$ cat src/rtl/frame_cfg_pkg.sv
// Shared definitions for the configuration frame writer: command word layout,
// opcode values and the controller state encoding.
package frame_cfg_pkg;

    localparam logic [7:0] OPC_WRITE = 8'hA5;

    // Command word layout: [31:24] opcode, [23:16] column, [15:8] frame, [7:0] unused
    localparam int OPC_LSB = 24;
    localparam int COL_LSB = 16;
    localparam int FRM_LSB = 8;
    localparam int FIELD_W = 8;

    typedef enum logic [1:0] {
        IDLE   = 2'd0,
        LOAD   = 2'd1,
        STROBE = 2'd2,
        DRAIN  = 2'd3
    } state_t;

    // Extract one 8-bit field from a command word
    function automatic logic [FIELD_W-1:0] cmd_field(input logic [31:0] word, input int lsb);
        return word[lsb +: FIELD_W];
    endfunction

endpackage

$ cat src/rtl/frame_config_ctrl_decode.sv
// Column/frame decoder: one-hot strobe vector gated by an enable, plus range
// checks of the same column/frame against the array dimensions.
module frame_strobe_decode #(
    parameter int NumColumns      = 8,
    parameter int MaxFramesPerCol = 20
) (
    input  logic [7:0]                              column,
    input  logic [7:0]                              frame,
    input  logic                                    enable,
    output logic [NumColumns*MaxFramesPerCol-1:0]   strobe,
    output logic                                    col_ok,
    output logic                                    frm_ok
);

    assign col_ok = int'(column) < NumColumns;
    assign frm_ok = int'(frame) < MaxFramesPerCol;

    // One comparator per strobe line; bit c*MaxFramesPerCol+f belongs to column c, frame f
    generate
        for (genvar gi = 0; gi < NumColumns; gi++) begin : g_col
            for (genvar gj = 0; gj < MaxFramesPerCol; gj++) begin : g_frm
                assign strobe[gi*MaxFramesPerCol+gj] =
                    enable && (int'(column) == gi) && (int'(frame) == gj);
            end
        end
    endgenerate

endmodule

$ cat src/rtl/frame_config_ctrl.sv
// Configuration frame writer: takes a WRITE command followed by one word per
// row, assembles the frame on FrameData, then pulses the selected FrameStrobe
// line for a fixed number of cycles. Bad commands set a sticky error flag.
module frame_config_ctrl
    import frame_cfg_pkg::*;
#(
    parameter int FrameBitsPerRow = 32,
    parameter int NumRows         = 16,
    parameter int NumColumns      = 8,
    parameter int MaxFramesPerCol = 20,
    parameter int StrobeCycles    = 2
) (
    input  logic                                    CLK,
    input  logic                                    resetn,
    input  logic [FrameBitsPerRow-1:0]              s_data,
    input  logic                                    s_valid,
    output logic                                    s_ready,
    output logic [NumRows*FrameBitsPerRow-1:0]      FrameData,
    output logic [NumColumns*MaxFramesPerCol-1:0]   FrameStrobe,
    output logic                                    busy,
    output logic                                    err,
    output logic [15:0]                             frames_written
);

    localparam int ROW_W = (NumRows > 1) ? $clog2(NumRows) : 1;
    localparam int STB_W = $clog2(StrobeCycles + 1);
    localparam logic [ROW_W-1:0] ROW_LAST = ROW_W'(NumRows - 1);
    localparam logic [STB_W-1:0] STB_LAST = STB_W'(StrobeCycles - 1);

    state_t                     state_reg, state_next;
    logic [ROW_W-1:0]           row_cnt_reg;
    logic [STB_W-1:0]           strobe_cnt_reg;
    logic [7:0]                 col_reg, frm_reg;
    logic                       err_reg;
    logic [15:0]                frames_cnt_reg;
    logic [FrameBitsPerRow-1:0] frame_data_reg [NumRows];

    logic [7:0] cmd_opc, cmd_col, cmd_frm;
    logic [7:0] dec_col, dec_frm;
    logic       col_ok, frm_ok;
    logic       cmd_accept, cmd_bad, row_write, drain_word, strobe_done;

    assign cmd_opc = cmd_field(s_data[31:0], OPC_LSB);
    assign cmd_col = cmd_field(s_data[31:0], COL_LSB);
    assign cmd_frm = cmd_field(s_data[31:0], FRM_LSB);

    // The decoder range-checks the incoming command while idle and decodes
    // the latched target otherwise, so one instance serves both purposes.
    assign dec_col = (state_reg == IDLE) ? cmd_col : col_reg;
    assign dec_frm = (state_reg == IDLE) ? cmd_frm : frm_reg;

    frame_strobe_decode #(
        .NumColumns      (NumColumns),
        .MaxFramesPerCol (MaxFramesPerCol)
    ) u_decode (
        .column (dec_col),
        .frame  (dec_frm),
        .enable (state_reg == STROBE),
        .strobe (FrameStrobe),
        .col_ok (col_ok),
        .frm_ok (frm_ok)
    );

    // Next-state logic; s_ready depends on the current state only
    always_comb begin
        state_next  = state_reg;
        s_ready     = 1'b0;
        cmd_accept  = 1'b0;
        cmd_bad     = 1'b0;
        row_write   = 1'b0;
        drain_word  = 1'b0;
        strobe_done = 1'b0;
        case (state_reg)
            IDLE: begin
                s_ready = 1'b1;
                if (s_valid) begin
                    if (cmd_opc == OPC_WRITE && col_ok && frm_ok) begin
                        cmd_accept = 1'b1;
                        state_next = LOAD;
                    end else begin
                        cmd_bad = 1'b1;
                        // A malformed WRITE still carries a payload that must be swallowed
                        if (cmd_opc == OPC_WRITE) state_next = DRAIN;
                    end
                end
            end
            LOAD: begin
                s_ready = 1'b1;
                if (s_valid) begin
                    row_write = 1'b1;
                    if (row_cnt_reg == ROW_LAST) state_next = STROBE;
                end
            end
            STROBE: begin
                if (strobe_cnt_reg == STB_LAST) begin
                    strobe_done = 1'b1;
                    state_next  = IDLE;
                end
            end
            DRAIN: begin
                s_ready = 1'b1;
                if (s_valid) begin
                    drain_word = 1'b1;
                    if (row_cnt_reg == ROW_LAST) state_next = IDLE;
                end
            end
            default: state_next = IDLE;
        endcase
    end

    // State register
    always_ff @(posedge CLK) begin
        if (!resetn) state_reg <= IDLE;
        else         state_reg <= state_next;
    end

    // Row/strobe counters, latched target, error flag and frame counter
    always_ff @(posedge CLK) begin
        if (!resetn) begin
            row_cnt_reg    <= '0;
            strobe_cnt_reg <= '0;
            col_reg        <= '0;
            frm_reg        <= '0;
            err_reg        <= 1'b0;
            frames_cnt_reg <= '0;
        end else begin
            if (cmd_accept) begin
                col_reg <= cmd_col;
                frm_reg <= cmd_frm;
            end
            if (cmd_accept || cmd_bad)
                row_cnt_reg <= '0;
            else if (row_write || drain_word)
                row_cnt_reg <= (row_cnt_reg == ROW_LAST) ? '0 : row_cnt_reg + 1'b1;
            if (cmd_bad)
                err_reg <= 1'b1;
            if (state_reg == STROBE)
                strobe_cnt_reg <= strobe_done ? '0 : strobe_cnt_reg + 1'b1;
            else
                strobe_cnt_reg <= '0;
            if (strobe_done)
                frames_cnt_reg <= frames_cnt_reg + 16'd1;
        end
    end

    // Row slice storage; written only by LOAD handshakes, held otherwise
    always_ff @(posedge CLK) begin
        if (!resetn) begin
            for (int i = 0; i < NumRows; i++) frame_data_reg[i] <= '0;
        end else if (row_write) begin
            frame_data_reg[row_cnt_reg] <= s_data;
        end
    end

    generate
        for (genvar gi = 0; gi < NumRows; gi++) begin : g_row
            assign FrameData[gi*FrameBitsPerRow +: FrameBitsPerRow] = frame_data_reg[gi];
        end
    endgenerate

    assign busy           = (state_reg != IDLE);
    assign err            = err_reg;
    assign frames_written = frames_cnt_reg;

endmodule

$ cat config.mk
export PLATFORM = ihp-sg13g2
export DESIGN_NAME = frame_config_ctrl
export DESIGN_NICKNAME = d
export VERILOG_FILES = /design/src/rtl/frame_cfg_pkg.sv /design/src/rtl/frame_config_ctrl_decode.sv /design/src/rtl/frame_config_ctrl.sv
export SDC_FILE = /design/constraint.sdc
export NUM_CORES = 1
export LEC_CHECK = 0
export ABC_AREA = 1
export BUFFER_PORTS_ARGS = -buffer_cell sg13g2_buf_2
export CAP_MARGIN = 30
export CORE_UTILIZATION = 56
export CTS_CLUSTER_SIZE = 8
export DETAILED_ROUTE_END_ITERATION = 10
export GPL_TIMING_DRIVEN = 0
export MAX_ROUTING_LAYER = Metal4
export PLACE_DENSITY = 0.83
export SYNTH_ARGS = -nofsm -noshare
export SYNTH_HDL_FRONTEND = slang
export SYNTH_HIERARCHICAL = 1
export SYNTH_SLANG_ARGS = --single-unit
$ cat constraint.sdc
create_clock -name CLK -period 4.7 [get_ports CLK]
set_clock_uncertainty 0.05 [all_clocks]
set_input_delay 0.94 -clock CLK [delete_from_list [all_inputs] [get_ports CLK]]
set_output_delay 0.94 -clock CLK [all_outputs]
set_load 0.1 [all_outputs]
# After elaboration in Yosys (flattened, before gate mapping)
# Memories as Yosys holds them, arrays and structs flattened.
# Cells that the tools add are included.
dict set report totals {
  register_bits 41
  in_bits 35
  latch_bits 0
  n_memories 1
  romBits 0
  out_inout_bits 691
  elab_cells 266
  ramBits 512
}
dict set report classes {
  div_mod_pow 0
  n_eq_ne 39
  reduce_logical 181
  shifts 0
  order_cmp 2
  n_mux 31
  n_mul 0
  add_sub_neg 3
  n_bitwise 2
}
# name depth word_bits rd rd_clocked_by_memory_dff write_ports line_no
set mem_list {}
lappend mem_list {frame_data_reg 16 32 16 0 16 frame_config_ctrl.sv:36} ;# logic [FrameBitsPerRow-1:0] frame_data_reg [NumRows];
# operator n
set op_table {}
lappend op_table {{logical AND 1 bit} 170}
lappend op_table {{equality test 8 x 4 -> 1 bit, second input constant} 8}
lappend op_table {{equality test 8 x 5 -> 1 bit, second input constant} 8}
lappend op_table {{equality test 8 x 3 -> 1 bit, second input constant} 4}
lappend op_table {{equality test 8 x 6 -> 1 bit, second input constant} 4}
lappend op_table {{two-way mux 32 bit} 1}
lappend op_table {{OR reduction 32 bit} 1}
lappend op_table {{two-way mux 1 bit} 17}
lappend op_table {{adder 16 x 1 -> 16 bit, second input constant} 1}
lappend op_table {{equality test 8 x 2 -> 1 bit, second input constant} 2}
lappend op_table {{zero test 8 bit} 2}
lappend op_table {{two-way mux 2 bit} 8}
lappend op_table {{two-way mux 8 bit} 2}
lappend op_table {{inequality test 2 bit, second input constant} 6}
lappend op_table {{equality test 8 bit, second input constant} 1}
lappend op_table {{< comparator 8 x 4 -> 1 bit, second input constant} 1}
lappend op_table {{< comparator 8 x 5 -> 1 bit, second input constant} 1}
lappend op_table {{two-way mux 4 bit} 2}
lappend op_table {{case mux 2 bit (4 select lines)} 1}
lappend op_table {{AND reduction 7 bit} 1}
lappend op_table {{OR reduction 3 bit} 2}
lappend op_table {{adder 4 x 1 -> 4 bit, second input constant} 1}
lappend op_table {{equality test 2 x 1 -> 1 bit, second input constant} 2}
lappend op_table {{equality test 2 bit, second input constant} 2}
lappend op_table {{other kinds (8)} 10}

# Longest topological paths before layout
# Gate-level depths: netlist of run 1.
dict set report logic_depth {
  word_depth 10
  ltp_mapped 16
}

# Modules after synthesis
# The synthesis of run 1 kept the hierarchy.
# module instances cells_each seq_area_each_um2 area_per_inst_um2
set modules_own_cells {}
lappend modules_own_cells {frame_config_ctrl 1 1991 27090.8 38668.5}
lappend modules_own_cells {frame_strobe_decode 1 253 0.0 2429.5}

# Worst setup path before layout of run 1
# OpenSTA, ideal clock, no wires.
dict set report synth_path {
  path_type {input to output}
  start {in s_data[12]}
  end {out FrameStrobe[106]}
  cell_stages 7
  n_path_buf 2
  setup_slack_ns 1.193
  required_time_ns 3.710
  t_arrival_ns 2.517
  cell_sequence {inv_1 buf_1 a21oi_1 nor2_1 nand4_1 buf_4 nor2_1}
}
dict set report synth_via {
  elab_chain_len 3
}
# item line_no
set synth_lines {}
lappend synth_lines {{from (decl)} frame_config_ctrl.sv:15} ;# input logic [FrameBitsPerRow-1:0] s_data,
lappend synth_lines {{two-way mux 8 bit} frame_config_ctrl.sv:50} ;# assign dec_frm = (state_reg == IDLE) ? cmd_frm : frm_reg;
lappend synth_lines {{named net dec_frm[4]} frame_config_ctrl.sv:39} ;# logic [7:0] dec_col, dec_frm;
lappend synth_lines {{equality test 8 x 4 -> 1 bit} frame_config_ctrl_decode.sv:23} ;# enable && (int'(column) == gi) && (int'(frame) == gj);
lappend synth_lines {{logical AND 1 bit} frame_config_ctrl_decode.sv:23}
lappend synth_lines {{to (decl)} frame_config_ctrl.sv:19} ;# output logic [NumColumns*MaxFramesPerCol-1:0] FrameStrobe,
# The timed path passes the listed nets, and every way through them passes these cells.

# Worst setup path after layout of run 1
dict set report layout_path {
  start {in s_data[21]}
  end {out FrameStrobe[78]}
}
dict set report layout_via {
  elab_chain_len 4
}
# item line_no
set layout_lines {}
lappend layout_lines {{two-way mux 8 bit} frame_config_ctrl.sv:49} ;# assign dec_col = (state_reg == IDLE) ? cmd_col : col_reg;
lappend layout_lines {{named net dec_col[5]} frame_config_ctrl.sv:39}
lappend layout_lines {{equality test 8 x 3 -> 1 bit} frame_config_ctrl_decode.sv:23}
lappend layout_lines {{logical AND 1 bit (2 in series)} frame_config_ctrl_decode.sv:23}
# The timed path passes the listed nets, and every way through them passes these cells.

==> flow_summary.toml, run 1 <==
[timing]
fin_crit_ns = 4.30
finalSetupViolations = 0
clock.fmax_ghz = 0.233
finalMaxSlewViolations = 0
fin_tns_setup_ns = 0
worst_pin_slew_ns = 0.603
drv_fanout = 1
maxSlewHeadroom = 0.760
rsz0062_at_grt = "no"
whs_ns = 0.220
finalCritPeriodShare = 0.915
hold_viol = 0
finalWorstSetupSlack_ns = 0.399

[setup_path]
critPathLaunchType = "input port"
required_ns = 3.71
worstPathArrival_ns = 3.31
regToRegStartpoint = "state_reg[0]"
end_kind = "output port"
path_class = "in -> out"
crit_fanout = 8
critPathLaunch = "s_data[21]"

[logic_synthesis]
yosysTopAreaCellShare = 0.659
synth.yosys.seq_area_share = 0.659
netlist_instances = 2244
avgSynthCellArea_sq_um = 18.3
synth.distinct_cells = 26
synth_area_sq_um = 41100
synth_seq_cells = 553
synth_warnings = 4
yosys-top-cells-area = "dfrbpq_1 (66%), o21ai_1 (12%), nand2_1 (9.4%), nor2_1 (2.6%), nor2_2 (2.3%)"
synth_area_leader_cell = "dfrbpq_1"

[global_route]
grt_remaining_overflow = 0
grt_max_degree = 17
grt_usage = 0.244
grt_pass1_wl_um = 186000
antenna_found_initial = 0
grt_pass1_vias = 21800

[finish]
largest_reg_flops = 512
antenna_cells = 0
fin_nets = 3819
drive_gt1_frac = 0.262
finalNonFillerCells = 3794
fin_util = 0.791
synthToLayoutAreaGrowth_pct = 39.6

[placed_design]
io_buffers = 724
hpwl_um = 101000
place_congestion = 0.801
dpl.cell_count = 3695
dp_slack_ns = 0.448

[floorplanning]
ioPinCount = 726
initial_utilization = 0.567
core-area_sq_um = 72500
die_y_um = 306
rows = 71
die_area_sq_um = 93600
die_w_um = 306
n_tap_cell = 0

[outcome]
violations = "fanout limit"
status = "complete, but fails checks"

[cts]
cts_setup_buffers = 0
cts-htree-levels = 4
clock_latency_ns = 0.41
cts_sinks = 553
post_cts_resized = 0
cts_hold_buf = 0
numCtsBuffers = 87
clock_tree.buffer_depth = 3
cts-root-buf = "buf_8"
clk_pin_slew_ns = 0.02
cts_tree = "done"

[routing]
drtAntennaViolNets = 0
dr_wl_metal3_um = 56900
initialDrtViolationCount = 2012
viasPerCell = 5.92
totalWireLength_um = 132000
vias = 22400
wl_per_cell_um = 34.7
top_layer_used = "Metal4"
wl_metal2_um = 63900
routed-wl-metal4_um = 11000
drcViolationCount = 0
firstDrtPassIters = 5

[run]
cap_violations = 0

[pwr]
powerDensity_nw_per_um2 = 194
ir_drop_uv = 8120
leakage_nw = 1410

[hold_path]
hp-start = "strobe_cnt_reg[0]"
hold_path_class = "reg -> reg"
cells in the mapped netlist:
cell type	number
nand2b_2	1
inv_4	1
buf_1	108
dfrbpq_1	553
nor2_2	88
nor2_1	146
xnor2_1	1
inv_1	76
a21oi_1	38
inv_2	1
nor3_2	3
nor3_1	23
buf_4	18
nand4_1	16
nand3_1	21
nor2b_2	4
o21ai_1	532
tiehi	1
buf_8	1
and2_1	3
nand2_2	3
mux2_1	1
nor2b_1	20
inv_8	1
nand2_1	533
buf_2	51
worst max-delay path, stage by stage:
cell     delay, ns
buf_2         0.07
inv_1         0.12
buf_1         0.35
buf_1         0.24
buf_1         0.29
a21oi_1       0.14
nor2_2        0.08
nand2_2       0.09
nor2b_2       0.10
nand3_1       0.15
buf_2         0.14
buf_1         0.22
nor2_2        0.12
buf_2         0.25
where the power goes:
part | internal [mW] | total [mW] | switching (mW)
Clock | 3.01 | 4.49 | 1.48
Sequential | 6.38 | 6.38 | 0.000510
Combinational | 0.0424 | 0.271 | 0.228
Total | 9.43 | 11.1 | 1.71
final timing paths:
path / endpoint / slack [ns] / depth (start not counted)
setup / recovery: FrameStrobe[78] / 0.40 / 14
hold / removal: strobe_cnt_reg[0] / 0.22 / 1
setup reg to reg: col_reg[6] / 2.00 / 18
hold reg to reg: strobe_cnt_reg[0] / 0.22 / 1
per-layer routing:
| metal | vias to the layer above | track usage |
|---|---|---|
| Metal2 | 10800 | 0.433 |
| Metal4 | 0 | 0.0230 |
| Metal5 | - | - |
| Metal3 | 1340 | 0.270 |
| Metal1 | 10300 | - |
cell families (layout without fill, tap and decap cells):
kind of cell	after synthesis	after routing	synth area share
and+or+nand+nor	861	861	0.166
AOI/OAI and AO/OA	570	570	0.126
DFF	553	553	0.659
buffers and inverters	257	1255	0.0482
other	1	553	0.000177
xor gates and xnor gates	1	1	0.000353
muxes	1	1	0.000441
per-stage QoR:
stage                     power [mW]  cell area, sq um
after floorplan                 6.57             45100
after global placement          6.65             51700
after detailed placement        6.68             52900
after CTS                       11.1             57400
after global routing            11.3             57400
final                           11.1             57400
placed cells by master (no fill, tap or decap), drive strengths merged:
master / synthesis / routed
mux2: 1 / 1
a21oi: 38 / 38
nor2b: 24 / 24
xnor2: 1 / 1
nand2b: 1 / 1
and2: 3 / 3
buf: 178 / 1175
nand4: 16 / 16
nor2: 234 / 234
nor3: 26 / 26
inv: 79 / 80
o21ai: 532 / 532
nand3: 21 / 21
nand2: 536 / 536
tiehi: 1 / 553
dfrbpq: 553 / 553
cell type report:
type                    count  area [sq um]
flip-flops and latches    553         27100
tie cells                 553          4010
clock buffers              98          4420
multi-input cells        1433         12000
fillers                  2761         15200
inverters                  79           450
clock inverters             1          5.44
plain buffers             178          1530
repair buffers            899          7840
No activity file was read; power rests on OpenSTA's default activity.
==> inputs of run 2 (changes only) <==
--- a/config.mk
+++ b/config.mk
@@ -14,6 +14,7 @@
 export GPL_TIMING_DRIVEN = 0
 export MAX_ROUTING_LAYER = Metal4
 export PLACE_DENSITY = 0.83
+export SETUP_SLACK_MARGIN = 0.5
 export SYNTH_ARGS = -nofsm -noshare
 export SYNTH_HDL_FRONTEND = slang
 export SYNTH_HIERARCHICAL = 1
==> run 2 against run 1 <==
Compared with the run above: sequential share of layout area about the same; critical path type unchanged; first-iteration DRC count increased by 3.6%; highest routed layer unchanged; clock power about the same; the flow still finishes with violations (fanout limit).
==> flow_summary.toml, run 2 (synthesis results as in run 1) <==
[timing]
maxSlewHeadroom = 0.751
rsz0062_at_grt = "no"
worst_pin_slew_ns = 0.623
drv_fanout = 1
clock.fmax_ghz = 0.245
finalSetupViolations = 0
finalMaxSlewViolations = 0
fin_crit_ns = 4.08
hold_viol = 0
finalCritPeriodShare = 0.868
fin_tns_setup_ns = 0
whs_ns = 0.222
finalWorstSetupSlack_ns = 0.620

[run]
cap_violations = 0

[global_route]
grt_max_degree = 17
grt_pass1_vias = 21800
grt_pass1_wl_um = 186000
grt_remaining_overflow = 0
grt_usage = 0.244
antenna_found_initial = 0

[hold_path]
hold_path_class = "reg -> reg"

[setup_path]
worstPathArrival_ns = 3.09
path_class = "in -> out"
crit_buf_inv = 8
critPathLaunchType = "input port"
path_delay_family = "buffers and inverters"
slowest_stage = "buf_1"
slowest_delay_ns = 0.32
crit_fanout = 8
required_ns = 3.71
end_kind = "output port"
path_common_cell = "buf_1"
worstPathCellList = "buf_2 > inv_1 > buf_1 > buf_1 > buf_1 > a21oi_2 > nor2_2 > buf_1 > nand4_1 > buf_2 > nor2_2 > buf_2"

[floorplanning]
die_y_um = 306
die_w_um = 306
ioPinCount = 726
n_tap_cell = 0
die_area_sq_um = 93600
initial_utilization = 0.567
rows = 71
core-area_sq_um = 72500

[cts]
numCtsBuffers = 87
clk_pin_slew_ns = 0.02
cts_sinks = 553
cts-htree-levels = 4
clock_tree.buffer_depth = 3
cts-root-buf = "buf_8"
cts_hold_buf = 0
clock_latency_ns = 0.41
cts_tree = "done"

[placed_design]
dp_slack_ns = 0.448
hpwl_um = 101000
place_congestion = 0.801
io_buffers = 724

[finish]
final_common_cell = "buf_2"
multiInputGateArea_sq_um = 12000
drive_gt1_frac = 0.265
fill_cells = 2761
layout_common_cells = "buf_2 (785), dfrbpq_1 (553), tiehi (553)"
fin_nets = 3819
antenna_cells = 0
regArea_sq_um = 27100
synthToLayoutAreaGrowth_pct = 39.7
largest_reg_flops = 512

[pwr]
swShare = 0.153
powerDensity_nw_per_um2 = 194
ir_drop_uv = 8130
clockPowerShare = 0.403
p_int_mw = 9.43
seq_power_share = 0.573
p_sw_mw = 1.70
leakage_nw = 1410
p_comb_frac = 0.024

[routing]
routed-wl-metal4_um = 11400
vias = 22400
wl_per_cell_um = 34.7
drtAntennaViolNets = 0
totalWireLength_um = 132000
viasPerCell = 5.91
drcViolationCount = 0
initialDrtViolationCount = 2084
dr_wl_metal3_um = 56900
wl_metal2_um = 63500
firstDrtPassIters = 7

[outcome]
violations = "fanout limit"
status = "complete, but fails checks"
run 2: final cells by class:
type                       instances  share of cell area
tie                              553              0.0699
clock buffer                      98              0.0771
timing repair buffer             899               0.137
multi-input combinational       1433               0.210
sequential                       553               0.472
inverter                          79             0.00784
clock inverter                     1           0.0000948
buffer                           178              0.0267
run 2: stage by stage:
stage | total power, mW | utilization | cell area, sq um | std cells
2_1_floorplan | 6.57 | - | 45100 | 2796
3_3_place_gp | 6.65 | 0.712 | 51700 | 3520
3_5_place_dp | 6.68 | 0.730 | 52900 | 3695
4_1_cts | 11.1 | 0.791 | 57400 | 3794
5_1_grt | 11.3 | 0.791 | 57400 | 3794
6_report | 11.1 | 0.791 | 57400 | 3794
run 2: final timing paths:
check	slack, ns	from	endpoint	cells after the start
setup / recovery	0.62	s_data[10]	FrameStrobe[138]	12
hold / removal	0.22	strobe_cnt_reg[0]	strobe_cnt_reg[0]	1
setup reg to reg	1.97	state_reg[0]	col_reg[6]	18
hold reg to reg	0.22	strobe_cnt_reg[0]	strobe_cnt_reg[0]	1
run 2: power groups by stage:
stage	Sequential (mW)	Clock [mW]	Combinational (mW)
CTS	6.38	4.46	0.250
global route	6.38	4.64	0.295
finish	6.38	4.48	0.272
floorplan	6.43	0	0.134
global placement	6.43	0	0.217
detailed placement	6.43	0	0.247
run 2: what timing repair did:
item | 4_1_cts | 5_1_grt
setup buffers | 0 | 0
setup endpoints to repair | 11 | 116
gates resized for setup | 1 | 11
run 2: routing by layer:
layer	global-route usage	part of all wire	vias to the layer above
Metal1	-	-	10300
Metal2	0.433	0.48	10800
Metal4	0.0230	0.086	0
Metal3	0.270	0.43	1333
Metal5	-	0	-
